### config.mk
export PLATFORM = asap7
export DESIGN_NAME = reg_bank
export DESIGN_NICKNAME = d
export VERILOG_FILES = /design/src/rtl/reg_bank_pkg.sv /design/src/rtl/reg_bank_cell.sv /design/src/rtl/reg_bank.sv
export SDC_FILE = /design/constraint.sdc
export NUM_CORES = 1
export LEC_CHECK = 0
export CELL_PAD_IN_SITES_DETAIL_PLACEMENT = 1
export CELL_PAD_IN_SITES_GLOBAL_PLACEMENT = 1
export CORE_ASPECT_RATIO = 0.8
export CORE_MARGIN = 1
export CORE_UTILIZATION = 50
export CORNER = BC
export DETAILED_ROUTE_END_ITERATION = 8
export DONT_BUFFER_PORTS = 1
export PLACE_DENSITY = 0.84
export SLEW_MARGIN = 10
export SYNTH_ARGS = -nofsm -noshare
export SYNTH_HDL_FRONTEND = slang
export SYNTH_SLANG_ARGS = --single-unit
### constraint.sdc
# times in ps, capacitances in fF
create_clock -name clk -period 310 [get_ports clk]
set_input_delay 31 -clock clk [delete_from_list [all_inputs] [get_ports clk]]
set_output_delay 31 -clock clk [all_outputs]
set_load 10 [all_outputs]
### src/rtl/reg_bank_pkg.sv
// Shared definitions for the general-purpose register bank.
// Function-select encoding used by every register cell.
package reg_bank_pkg;

  // Operation applied by every enabled register on a rising edge.
  typedef enum logic [1:0] {
    FS_DEC  = 2'd0,
    FS_INC  = 2'd1,
    FS_LOAD = 2'd2,
    FS_CLR  = 2'd3
  } fun_sel_e;

  // Default geometry of the bank.
  localparam int DEFAULT_WIDTH    = 8;
  localparam int DEFAULT_NUM_REGS = 4;

endpackage

### src/rtl/reg_bank_cell.sv
// One register of the bank: a WIDTH-bit counter/loadable cell plus its
// sticky wrap flag. Exposes both the current value and the value it will
// take on the next edge, so the top level can forward it when needed.
// There is no handshake: whenever en_i is high the operation is applied on
// that edge, every edge.
module reg_bank_cell
  import reg_bank_pkg::*;
#(
  parameter int WIDTH = DEFAULT_WIDTH
) (
  input  logic             clk,
  input  logic             rst_n,
  input  logic             en_i,
  input  fun_sel_e         fun_sel_i,
  input  logic             half_en_i,
  input  logic             half_sel_i,
  input  logic [WIDTH-1:0] data_i,
  input  logic             wrap_clr_i,
  output logic [WIDTH-1:0] value_o,
  output logic [WIDTH-1:0] next_o,
  output logic             wrap_o
);

  localparam int HALF = WIDTH / 2;
  localparam logic [WIDTH-1:0] ONE = {{(WIDTH-1){1'b0}}, 1'b1};

  logic [WIDTH-1:0] reg_q, reg_d;
  logic             wrap_q, wrap_d;
  logic             wrap_evt;

  // Next-state value and wrap event for the selected operation.
  always_comb begin
    reg_d    = reg_q;
    wrap_evt = 1'b0;
    if (en_i) begin
      case (fun_sel_i)
        FS_DEC: begin
          reg_d    = reg_q - ONE;
          wrap_evt = (reg_q == '0);
        end
        FS_INC: begin
          reg_d    = reg_q + ONE;
          wrap_evt = (&reg_q);
        end
        FS_LOAD: begin
          if (!half_en_i) begin
            reg_d = data_i;
          end else if (half_sel_i) begin
            reg_d[WIDTH-1:HALF] = data_i[HALF-1:0];
          end else begin
            reg_d[HALF-1:0] = data_i[HALF-1:0];
          end
        end
        FS_CLR: begin
          reg_d = '0;
        end
        default: begin
          reg_d = reg_q;
        end
      endcase
    end
  end

  // Sticky wrap flag: a wrap event on the same edge beats the bulk clear.
  always_comb begin
    wrap_d = wrap_q;
    if (wrap_clr_i) wrap_d = 1'b0;
    if (wrap_evt)   wrap_d = 1'b1;
  end

  // Register and flag state; reset forces both to zero immediately.
  always_ff @(posedge clk or negedge rst_n) begin
    if (!rst_n) begin
      reg_q  <= '0;
      wrap_q <= 1'b0;
    end else begin
      reg_q  <= reg_d;
      wrap_q <= wrap_d;
    end
  end

  assign value_o = reg_q;
  assign next_o  = reg_d;
  assign wrap_o  = wrap_q;

endmodule

### src/rtl/reg_bank.sv
// Parametrised register bank: NUM_REGS counter/loadable cells sharing one
// function select, two combinational read ports, zero and wrap vectors.
// Optional macro REG_BANK_BYPASS_EN: read ports and zero vector show the
// next-state value (write-through) instead of the current register state.
module reg_bank
  import reg_bank_pkg::*;
#(
  parameter int WIDTH    = DEFAULT_WIDTH,
  parameter int NUM_REGS = DEFAULT_NUM_REGS,
  parameter int SEL_W    = $clog2(NUM_REGS)
) (
  input  logic                clk,
  input  logic                rst_n,
  input  logic [1:0]          fun_sel,
  input  logic [NUM_REGS-1:0] reg_sel,
  input  logic                half_en,
  input  logic                half_sel,
  input  logic [WIDTH-1:0]    i,
  input  logic                wrap_clr,
  input  logic [SEL_W-1:0]    out_a_sel,
  input  logic [SEL_W-1:0]    out_b_sel,
  output logic [WIDTH-1:0]    out_a,
  output logic [WIDTH-1:0]    out_b,
  output logic [NUM_REGS-1:0] zero,
  output logic [NUM_REGS-1:0] wrap
);

  fun_sel_e         fs;
  logic [WIDTH-1:0] cur_val [NUM_REGS];
  logic [WIDTH-1:0] nxt_val [NUM_REGS];
  logic [WIDTH-1:0] view    [NUM_REGS];

  assign fs = fun_sel_e'(fun_sel);

  for (genvar g = 0; g < NUM_REGS; g++) begin : g_cell
    reg_bank_cell #(.WIDTH(WIDTH)) u_cell (
      .clk        (clk),
      .rst_n      (rst_n),
      .en_i       (~reg_sel[g]),
      .fun_sel_i  (fs),
      .half_en_i  (half_en),
      .half_sel_i (half_sel),
      .data_i     (i),
      .wrap_clr_i (wrap_clr),
      .value_o    (cur_val[g]),
      .next_o     (nxt_val[g]),
      .wrap_o     (wrap[g])
    );

`ifdef REG_BANK_BYPASS_EN
    // Next-state equals current state when the cell is disabled, so the
    // next-state value is the write-through view for every register.
    assign view[g] = nxt_val[g];
`else
    assign view[g] = cur_val[g];
`endif
  end

  // Read port A: out-of-range selects return zero.
  always_comb begin
    out_a = '0;
    for (int k = 0; k < NUM_REGS; k++) begin
      if (out_a_sel == SEL_W'(k)) out_a = view[k];
    end
  end

  // Read port B: out-of-range selects return zero.
  always_comb begin
    out_b = '0;
    for (int k = 0; k < NUM_REGS; k++) begin
      if (out_b_sel == SEL_W'(k)) out_b = view[k];
    end
  end

  // Per-register zero flags.
  always_comb begin
    zero = '0;
    for (int k = 0; k < NUM_REGS; k++) begin
      zero[k] = (view[k] == '0);
    end
  end

`ifndef REG_BANK_BYPASS_EN
  // Next-state values are only consumed in the write-through build.
  logic unused_nxt;
  always_comb begin
    unused_nxt = 1'b0;
    for (int k = 0; k < NUM_REGS; k++) begin
      unused_nxt = unused_nxt ^ (^nxt_val[k]);
    end
  end
`endif

endmodule

[Yosys cells after proc, flatten, opt, wreduce, memory -nomap -nowiden]
Cells that the tools add are included.
W data, S select, Z words.
Word-level totals
  bits in registers: 36
  bits in latches: 0
  RAM bits: 0
  bits in read-only memories: 0
  bits of input ports: 23
  output and inout port bits: 24
  logic and storage cells: 86
  memories: 0
Operators by class
  add/subtract/negate cells: 8
  $mul: 0
  div/mod/pow operators: 0
  order comparisons: 0
  equality and inequality tests: 11
  shift-type cells: 0
  mux-type cells: 28
  bitwise gates (word level): 4
  reductions and logical operators: 23
Operator list (count)
  $pmux W8 S4: 4
  $mux W8: 9
  $add A8 B1 Y8 const B: 4
  $logic_not A8 Y1: 4
  $reduce_and A8 Y1: 4
  $sub A8 B1 Y8 const B: 4
  $reduce_and A2 Y1: 8
  $eq A2 B2 Y1 const B: 6
  $mux W1: 9
  $mux W4: 2
  $pmux W1 S2: 4
  $reduce_bool A2 Y1: 4
  $eq A2 B1 Y1 const B: 3
  $logic_not A2 Y1: 3
  $ne A3 B3 Y1 const B: 2
  $not A1 Y1: 4

[Depth between registers and ports, before layout]
Gate-level depths: netlist of the first run.
  word-level depth: 5
  depth in mapped cells: 12
  mapped depth without buffers: 10

[Cells and area by module]
Synthesis of the first run repeated with hierarchy kept, for this count alone.
Second synthesis, totals
  cell total of the unflattened synthesis: 596
  area total of the unflattened synthesis: 66.397 sq um
Modules (own cells, without submodules)
  reg_bank_cell at g_cell[1].u_cell ...: times used 3, cells each 119, area each 13.822 sq um
  reg_bank_cell at g_cell[0].u_cell: times used 1, cells each 119, area each 14.172 sq um
  reg_bank: times used 1, cells each 120, area each 10.760 sq um

[Worst setup path after synthesis of the first run]
No wires, ideal clock.
  path type: input-to-reg
  from: in fun_sel[1]
  to: reg g_cell[0].u_cell.reg_q[6]
  arrival time: 235.9 ps
  required time: 304.3 ps
  slack: 68.4 ps
  cell stages on the path: 12
  buffers on the path: 2
  path through: BUFx6f > INVx5 > AND2x4 > INVx4 > BUFx12f > FAx1 > AND4x1 > AO21x1 > AO32x1 > XNOR2x2 > AO32x1 > AO22x1
On the way
  cells in the longest elaborated chain, start to end: 3
  elaborated cells between the ends (all ways): 7
RTL lines
  start, declared: RTL line reg_bank.sv:14  | input logic [1:0] fun_sel,
  $eq A2 B2 Y1: RTL line reg_bank_cell.sv:36  | case (fun_sel_i)
  $ne A3 B3 Y1 (no source line)
  $reduce_and A2 Y1 (no source line)
  end signal, assigned: RTL line reg_bank_cell.sv:77  | reg_q <= reg_d;
  end, declared: RTL line reg_bank_cell.sv:27  | logic [WIDTH-1:0] reg_q, reg_d;
Parallel ways exist; a longest one is shown, timed or not.
A chain may end at the register's enable or synchronous reset.

[Worst setup path after layout of the first run]
  from: reg g_cell[0].u_cell.reg_q[0]
  to: reg g_cell[0].u_cell.reg_q[6]
On the way
  cells in the longest elaborated chain, start to end: 2
  elaborated cells between the ends (all ways): 3
RTL lines (RTL line)
  $add A8 B1 Y8 / $sub A8 B1 Y8 (equally long branches): reg_bank_cell.sv:42, reg_bank_cell.sv:38
  $pmux W8 S4 *: reg_bank_cell.sv:36
Mark *: on every way between the ends. The rest lies on a longest branch, timed or not.

==> flow_summary.ini, run 1 <==
[route]
drt_pass1_iterations = 4
dr.first_iter.drc_count = 160
drc = 0
dr_wl_m4_um = 228
routedWlPerCell_um = 2.802
num_vias = 4627
viasPerCell = 8.569
wl_um = 1513
dr_wl_m3_um = 731
wl_m2_um = 524
drtAntennaViolNets = 0
routed.top_layer = M5

[sta]
worst_slew_margin_rel_pct = 54.35
fin_skew_ps = 3.428
rsz0062_at_grt = no
timing.final.crit_share_pct = 79.77
fmax_mhz = 4044
hold_violations = 0
setup-tns-final_ps = 0
drv_slew = 0
tightest_slew_ps = 146.1
finalWorstSetupSlack_ps = 62.71
finalSetupViolCount = 0
layout_min_cycle_time_ps = 247.3

[floorplanning]
rows = 34
die-area_sq_um = 152.9
core_area_sq_um = 105.6
die_h_um = 11.26
start_util_pct = 50.79
io_pins = 47
die_w_um = 13.58

[synthesis]
yosysTopAreaCell = DFFASRHQNx1
ys_types = 35
synth_common_cells = 52 x AO21x1, 52 x INVx1, 37 x BUFx2
yosys_warnings = 1
synth_top_area_share_pct = 25.45
synth.avg_cell_area_sq_um = 0.1181
synth_seq_cells = 36
netlist_area_sq_um = 53.63
yosysSeqAreaShare_pct = 25.45
synthTopCellsByArea = DFFASRHQNx1 25%, AO21x1 8.5%, OA211x2 6.7%
netlist_instances = 454
synth_flop_cell = DFFASRHQNx1
ys_async_sr_fraction_pct = 100.0

[clock_network]
cts_sinks = 36
tritoncts = built
cts_buffer_depth = 2
root_buffer = BUFx4
htree_levels = 2
clk-insertion-delay-late_ps = 43
path_clk_slew_ps = 19
cts_buffers = 5

[critical_path]
cpMaxStageDelayCell = DFFASRHQNx1
path_max_fanout = 7
slowest_delay_ps = 62
cp_cell_sequence = INVx1 > FAx1 > AND4x1 > AO21x1 > AO32x1 > XNOR2x2 > AO32x1 > AO22x1
required_ps = 351
critPathKind = reg2reg
end_kind = flop
startpoint_type = flop
path_common_cell = AO32x1
arrival_ps = 288

[place]
dp_slack_ps = 51.48
place.gp.congestion = 0.6095
io_buffers = 0
dp_hpwl_um = 1077

[pwr]
power_density_nw_per_um2 = 13530
power.leakage_nw = 28.60
totalPowerFinal_uw = 756.9
ir_drop_uv = 2978

[global_route]
grt_max_degree = 38
grt-ovfl-total = 0
grt_use_total_pct = 12.10
grt_pass1_wl_um = 2247
grt_pass1_vias = 4068

[outcome]
outcome = finished, final reports clean

[final_layout]
area_growth_syn_to_layout_pct = 4.351
diodes = 0
final_nets = 499
drive_gt1_share_pct = 21.82
fillerInstances = 782

[min_path]
hold_path_class = in2reg

[job]
cap_violations = 0
[area by class of cell]
type	instances	area, sq um	share of cell area (%)
repair buffers	18	1.371	2.449
flip-flops and latches	36	13.65	24.39
inverters	55	2.537	4.534
clock buffers	7	0.8165	1.459
well taps	68	1.983	3.544
tie cells	36	1.575	2.814
multi-input cells	320	34.03	60.81
[flip-flops by register name (all words and copies together) (netlist names)]
name	cells
g_cell.u_cell.wrap_o	4
g_cell.u_cell.value_o	32
[metal layers]
| metal | global-route usage (%) | vias to the layer above |
|---|---|---|
| M6 | 0 | 0 |
| M7 | 0 | - |
| M2 | 29.25 | 2586 |
| M4 | 3.204 | 39 |
| M3 | 24.41 | 380 |
| M1 | - | 1622 |
| M5 | 1.963 | 0 |
[cell usage in the layout (no fill, tap or decap), types with 12 or more instances in the layout]
cell type / synthesis / final
AO21x1: 52 / 52
AND3x1: 19 / 19
INVx1: 52 / 52
NAND2x1: 22 / 22
AND4x1: 12 / 12
BUFx2: 37 / 15
TIEHIx1: 1 / 36
AO22x1: 18 / 18
OAI21x1: 19 / 19
OA211x2: 31 / 31
AND2x2: 12 / 12
DFFASRHQNx1: 36 / 36
XNOR2x2: 13 / 13
NOR2x1: 32 / 32
AOI21x1: 16 / 16
AO32x1: 22 / 22
[per-stage QoR]
step	cell area (sq um)	utilization (%)	instances	hold WS (ps)
final	55.96	53.00	540	0.3895
after global placement	54.12	51.26	519	15.10
after CTS	55.74	52.79	537	0.1151
after global routing	55.96	53.00	540	0.3725
after floorplan	55.16	-	489	14.10
after detailed placement	54.12	51.26	519	15.06
[timing repair]
action	4_1_cts	5_1_grt
gates resized for setup	0	0
hold buffers	11	3
setup buffers	0	0
hold endpoints to repair	56	2
[critical path: cells and delay by family (launching register included)]
family,cells,cell delay (ps)
AO/OA/AOI/OAI,4,74
XOR/XNOR,1,27
adder cells (fa/ha/maj),1,32
AND/OR/NAND/NOR,1,26
flip-flops,1,62
buffers and inverters,1,24
[path summary, 6_finish.rpt]
check,start,end,slack [ps],cells past startpoint
worst max-delay path,g_cell[0].u_cell.value_o[0]$_DFFE_PN0P_,g_cell[0].u_cell.value_o[6]$_DFFE_PN0P_,63,8
worst min-delay path,fun_sel[1],g_cell[2].u_cell.value_o[5]$_DFFE_PN0P_,0.4,2
worst max register to register,g_cell[0].u_cell.value_o[0]$_DFFE_PN0P_,g_cell[0].u_cell.value_o[6]$_DFFE_PN0P_,63,8
worst min register to register,g_cell[0].u_cell.wrap_o$_DFFE_PN0P_,g_cell[0].u_cell.wrap_o$_DFFE_PN0P_,40,1
max in group asynchronous,rst_n,g_cell[3].u_cell.value_o[6]$_DFFE_PN0P_,267,1
min in group asynchronous,rst_n,g_cell[0].u_cell.value_o[6]$_DFFE_PN0P_,2,1
[cells by family (layout without fill, tap and decap cells)]
kind of cell | count (synthesis) | count (layout) | share of synthesized area [%]
AOI/OAI and AO/OA | 173 | 173 | 35.81
and+or+nand+nor | 130 | 130 | 22.24
buffers and inverters | 97 | 80 | 11.01
DFF | 36 | 36 | 25.45
xor gates and xnor gates | 13 | 13 | 3.888
adders and majority gates | 4 | 4 | 1.523
other | 1 | 36 | 0.08157
[power breakdown]
part / leakage, nW / switching, mW / internal (mW)
sequential: 4.04 / 0.0744 / 0.182
combinational: 23.9 / 0.213 / 0.162
clock: 0.652 / 0.0613 / 0.0645
total: 28.6 / 0.348 / 0.409
Power figures use the tool's default switching activity.
==> run 2: changes to the inputs <==
--- a/config.mk
+++ b/config.mk
@@ -5,15 +5,16 @@
 export SDC_FILE = /design/constraint.sdc
 export NUM_CORES = 1
 export LEC_CHECK = 0
+export ABC_AREA = 1
 export CELL_PAD_IN_SITES_DETAIL_PLACEMENT = 1
 export CELL_PAD_IN_SITES_GLOBAL_PLACEMENT = 1
 export CORE_ASPECT_RATIO = 0.8
 export CORE_MARGIN = 1
-export CORE_UTILIZATION = 50
+export CORE_UTILIZATION = 46
 export CORNER = BC
 export DETAILED_ROUTE_END_ITERATION = 8
 export DONT_BUFFER_PORTS = 1
-export PLACE_DENSITY = 0.84
+export PLACE_DENSITY = 0.82
 export SLEW_MARGIN = 10
 export SYNTH_ARGS = -nofsm -noshare
 export SYNTH_HDL_FRONTEND = slang
==> constraint.sdc (replaced) <==
# times in ps, capacitances in fF
create_clock -name clk -period 220 [get_ports clk]
set_input_delay 22 -clock clk [delete_from_list [all_inputs] [get_ports clk]]
set_output_delay 22 -clock clk [all_outputs]
set_load 10 [all_outputs]
==> run 2 against run 1 <==
The run now ends with negative hold slack unresolved. Setup slack got worse by 58 ps. Final area increased by 21%. Hold slack lost 1.3 ps. Critical path depth fell by 3. Register-to-register slack worse by 50 ps. Global-route usage shrank 0.18 points. Via count grew 10%. Critical path type is now reg2out. Critical endpoint is now out_b[1]. Largest cell class unchanged.
==> flow_summary.ini, run 2 <==
[synthesis]
yosysSeqAreaShare_pct = 22.38
yosysMostFrequentCell = INVx1
yosys_warnings = 1
synth.avg_cell_area_sq_um = 0.1171
netlist_instances = 521
yosysTopAreaCell = DFFASRHQNx1
netlist_area_sq_um = 60.99
synthTopCellsByArea = DFFASRHQNx1 22%, AOI21x1 9.9%, NAND2x1 8.6%
synth_common_cells = 73 x INVx1, 60 x NAND2x1, 52 x AOI21x1
ys_async_sr_fraction_pct = 100.0
ys_types = 35
synth_flop_cell = DFFASRHQNx1
synth_seq_cells = 36
synth_top_area_share_pct = 22.38

[final_layout]
area_growth_syn_to_layout_pct = 11.02
drive_gt1_share_pct = 26.59
mostFrequentLayoutCells = 73 x INVx1, 60 x NAND2x1, 52 x AOI21x1, 39 x NOR2x1, 38 x AO21x1
diodes = 0
final_common_cell = INVx1
largest_register_ffs = 32
final_nets = 624

[floorplanning]
die_h_um = 12.30
core_area_sq_um = 127.9
io_pins = 47
die-area_sq_um = 182.9
rows = 37
start_util_pct = 47.70
die_w_um = 14.87

[job]
cap_violations = 0

[route]
drc = 0
drtAntennaViolNets = 0
num_vias = 5097
drt_pass1_iterations = 4
viasPerCell = 7.585
routedWlPerCell_um = 2.629
dr.first_iter.drc_count = 140
wl_um = 1767

[sta]
drv_slew = 0
fmax_mhz = 4640
hold_violations = 2
worst_slew_margin_rel_pct = 59.05
setup-tns-final_ps = 0
rsz0062_at_grt = no
finalSetupViolCount = 0
layout_min_cycle_time_ps = 215.5
hold_slack_ps = -0.8797
finalWorstSetupSlack_ps = 4.498
timing.final.crit_share_pct = 97.96
tightest_slew_ps = 131.1
fin_skew_ps = 2.133

[pwr]
power_frac_seq_pct = 23.8
power_frac_comb_pct = 62.2
switching_share_pct = 48.99
power_density_nw_per_um2 = 18780
power.switching_uw = 622.9
totalPowerFinal_mw = 1.271
intPower_uw = 648.5
power.leakage_nw = 36.31
ir_drop_uv = 4607
power_frac_clock_pct = 13.9

[clock_network]
root_buffer = BUFx4
clk-insertion-delay-late_ps = 44
tritoncts = built
path_clk_slew_ps = 18
htree_levels = 2
cts_buffers = 5
cts_sinks = 36
cts_buffer_depth = 2

[min_path]
hold_path_class = in2async

[critical_path]
cpMaxStageDelayCell = DFFASRHQNx1
startpoint = g_cell[2].u_cell.value_o[1]$_DFFE_PN0P_
slowest_delay_ps = 46
arrival_ps = 194
end_kind = primary output
r2r_start = g_cell[2].u_cell.value_o[4]$_DFFE_PN0P_
critPathKind = reg2out
startpoint_type = flop
required_ps = 198
path_max_fanout = 4
cp_cell_sequence = INVx1 > BUFx3 > AND3x1 > AO221x1 > AO21x2
critPathBufInv = 2
path_delay_family = compound AO/OA/AOI/OAI gates

[outcome]
violations = negative hold slack
outcome = complete, but fails checks

[global_route]
grt_pass1_vias = 4823
grt-ovfl-total = 0
grt_use_total_pct = 11.91
grt_pass1_wl_um = 2669
grt_max_degree = 37

[place]
place.gp.congestion = 0.5924
dp_slack_ps = 21.89
io_buffers = 0
dp_hpwl_um = 1330
==> run 2: cell types whose count changed after synthesis, sizes merged, moves of 11 or more <==
cell | previous run | this run
AO32 | 22 | 0
OAI21 | 19 | 31
AO21 | 52 | 41
OA211 | 31 | 8
INV | 55 | 78
NAND2 | 22 | 62
XNOR2 | 13 | 0
BUF | 42 | 20
OA22 | 0 | 12
AND2 | 13 | 36
AOI21 | 16 | 52
XOR2 | 0 | 16
==> run 2: timing repair <==
action	in CTS	in global routing
hold endpoints to repair	64	0
setup buffers	0	5
hold buffers	29	0
resized for setup	1	3
setup endpoints to repair	1	6
==> run 2: path summary, 6_finish.rpt <==
kind	end	slack, ps	cells after the start
setup / recovery	out_b[1]	4	5
hold / removal	g_cell[0].u_cell.value_o[1]$_DFFE_PN0P_	-0.9	1
setup reg to reg	g_cell[2].u_cell.value_o[5]$_DFFE_PN0P_	12	11
hold reg to reg	g_cell[3].u_cell.value_o[0]$_DFFE_PN0P_	42	1
max in group asynchronous	g_cell[1].u_cell.value_o[3]$_DFFE_PN0P_	193	1
min in group clk	g_cell[0].u_cell.wrap_o$_DFFE_PN0P_	2	3
==> run 2: per-stage QoR <==
stage | instance area (sq um) | util, % | hold WS, ps | std cells
2_1_floorplan | 62.52 | - | 5.097 | 556
3_3_place_gp | 64.27 | 50.27 | 6.438 | 630
3_5_place_dp | 64.27 | 50.27 | 6.179 | 630
4_1_cts | 67.23 | 52.58 | 0.02244 | 667
5_1_grt | 67.71 | 52.96 | 1.339 | 672
6_report | 67.71 | 52.96 | -0.8797 | 672
==> run 2: kinds of logic after synthesis <==
family | Yosys count | synth area share, %
AND/OR/NAND/NOR | 186 | 28.81
AO/OA/AOI/OAI | 180 | 33.61
XOR/XNOR | 16 | 4.327
adder cells (fa/ha/maj) | 4 | 1.339
buffers and inverters | 98 | 9.467
other | 1 | 0.07172
flip-flops | 36 | 22.38
==> run 2: cell type report <==
cell class	count	area [sq um]
inverter	78	3.616
timing repair buffer	54	4.316
tie	36	1.575
fill	984	60.14
tap	74	2.158
sequential	36	13.65
clock buffer	8	0.8311
multi-input combinational	386	41.57
==> run 2: power by group through the flow <==
stage          registers (mW)  clock network (mW)  logic [mW]
6_report                0.303               0.177       0.791
5_1_grt                 0.306               0.186       0.820
4_1_cts                 0.307               0.179       0.773
3_5_place_dp            0.312                   0       0.740
3_3_place_gp            0.310                   0       0.729
2_1_floorplan           0.315                   0       0.653
==> run 2: layer usage <==
layer	wire length, um	track usage, %
M5	34	2.222
M2	662	27.22
M4	240	4.709
M7	0	0
M6	0	0
M3	830	23.80
==> run 3: changes to the inputs <==
--- a/config.mk
+++ b/config.mk
@@ -10,11 +10,11 @@
 export CELL_PAD_IN_SITES_GLOBAL_PLACEMENT = 1
 export CORE_ASPECT_RATIO = 0.8
 export CORE_MARGIN = 1
-export CORE_UTILIZATION = 46
+export CORE_UTILIZATION = 45
 export CORNER = BC
 export DETAILED_ROUTE_END_ITERATION = 8
 export DONT_BUFFER_PORTS = 1
-export PLACE_DENSITY = 0.82
+export PLACE_DENSITY = 0.8
 export SLEW_MARGIN = 10
 export SYNTH_ARGS = -nofsm -noshare
 export SYNTH_HDL_FRONTEND = slang
==> run 3 against run 2 <==
Highest routed layer unchanged. Via count up 2.4%. Hold slack better by 1.4 ps. Combinational power down 2%. Fmax up 1.5%. The flow now finishes without violations.
==> flow_summary.ini, run 3 (synthesis gave the netlist of run 2 again) <==
[final_layout]
diodes = 0
fin_util_pct = 50.79
area_growth_syn_to_layout_pct = 10.73
mostFrequentLayoutCells = 73 x INVx1, 60 x NAND2x1, 52 x AOI21x1, 39 x NOR2x1, 37 x AO21x1
final_common_cell = INVx1
drive_gt1_share_pct = 26.51
final_nets = 625
fillerInstances = 999
largest_register_ffs = 32

[critical_path]
r2r_start = g_cell[2].u_cell.value_o[4]$_DFFE_PN0P_
required_ps = 198
path_max_fanout = 4
critPathKind = reg2out
rr_worst_depth = 11
startpoint_type = flop
rr_endpoint = g_cell[2].u_cell.value_o[5]$_DFFE_PN0P_
arrival_ps = 190
end_kind = primary output
ff2ff_setup_slack_ps = 9

[route]
wl_um = 1759
viasPerCell = 7.763
drt_pass1_iterations = 4
num_vias = 5217
routedWlPerCell_um = 2.618
drtAntennaViolNets = 0
dr.first_iter.drc_count = 105
drc = 0

[sta]
layout_min_cycle_time_ps = 212.3
timing.final.crit_share_pct = 96.52
fin_skew_ps = 1.958
hold_slack_ps = 0.5559
drv_slew = 0
fmax_mhz = 4709
finalSetupViolCount = 0
worst_slew_margin_rel_pct = 59.50
tightest_slew_ps = 129.6
hold_violations = 0

[clock_network]
tritoncts = built
cts_buffer_depth = 2
htree_levels = 2
cts_buffers = 5
root_buffer = BUFx4
path_clk_slew_ps = 16
cts_sinks = 36
clk-insertion-delay-late_ps = 44

[global_route]
grt_pass1_wl_um = 2639
grt_pass1_vias = 4728
grt_use_total_pct = 11.58
grt_max_degree = 37
grt-ovfl-total = 0

[job]
cap_violations = 0

[floorplanning]
core_area_sq_um = 133.0
rows = 38
start_util_pct = 45.87
die-area_sq_um = 186.4
io_pins = 47
die_w_um = 15.02
die_h_um = 12.41

[pwr]
totalPowerFinal_mw = 1.227
ir_drop_uv = 4238
power.leakage_nw = 36.14
power_density_nw_per_um2 = 18160

[place]
io_buffers = 0
dp_hpwl_um = 1316
place.gp.congestion = 0.6075

[outcome]
outcome = finished, final reports clean

[min_path]
hold_path_class = in2async
run 3: cell types whose count changed in the layout (fill, tap and decap cells not counted):
cell and delta:
AO21x1 -1, BUFx8 -1, BUFx2 -1, AO21x2 +1
run 3: critical path, stage by stage (launching register included):
cell and delay, ps:
DFFASRHQNx1 45, INVx1 16, BUFx3 19, AND3x1 12, AO221x1 22, AO21x2 31
run 3: how the worst max path moves through the flow:
stage	startpoint	to	slack, ps
6_report	g_cell[2].u_cell.value_o[1]$_DFFE_PN0P_	out_b[1]	8
5_1_grt	g_cell[2].u_cell.value_o[4]$_DFFE_PN0P_	g_cell[2].u_cell.value_o[5]$_DFFE_PN0P_	-0.2
4_1_cts	g_cell[2].u_cell.value_o[5]$_DFFE_PN0P_	out_b[5]	0.9
3_5_place_dp	fun_sel[1]	g_cell[3].u_cell.value_o[7]$_DFFE_PN0P_	18
3_3_place_gp	fun_sel[1]	g_cell[3].u_cell.value_o[7]$_DFFE_PN0P_	22
2_1_floorplan	fun_sel[1]	g_cell[2].u_cell.value_o[4]$_DFFE_PN0P_	26
run 3: per-stage QoR:
stage / instance area, sq um / cells / setup WS [ps] / TNS (ps)
6_report: 67.53 / 672 / 7.655 / 0
4_1_cts: 67.05 / 667 / 0.8746 / 0
5_1_grt: 67.53 / 672 / -0.1861 / -0.1861
3_5_place_dp: 64.41 / 633 / 18.12 / 0
3_3_place_gp: 64.41 / 633 / 22.33 / 0
2_1_floorplan: 62.52 / 556 / 26.08 / 0
run 3: cell type report:
class / count / area (sq um) / area share [%]
clock buffer: 5 / 0.5103 / 0.7556
tie: 36 / 1.575 / 2.332
tap: 76 / 2.216 / 3.282
timing repair buffer: 55 / 4.389 / 6.498
inverter: 78 / 3.616 / 5.354
sequential: 36 / 13.65 / 20.21
multi-input combinational: 386 / 41.58 / 61.57
run 3: routing by layer:
| metal | routed length (um) | GRT usage, % | vias up |
|---|---|---|---|
| M7 | 0 | 0 | - |
| M6 | 0 | 0 | 0 |
| M5 | 15 | 1.425 | 0 |
| M4 | 244 | 3.859 | 29 |
| M3 | 809 | 22.37 | 397 |
| M2 | 688 | 28.75 | 2943 |
| M1 | - | - | 1848 |
run 3: power breakdown:
part	switching, mW	internal [mW]
clock network	0.0844	0.0548
logic	0.479	0.299
registers	0.0511	0.258
run 3: what timing repair did:
action	CTS	global route
cloned	0	0
resized for setup	1	3
hold buffers	29	0
endpoints found under the hold margin	65	0
setup buffers	0	5
pin swaps	0	1
setup endpoints to repair	1	4
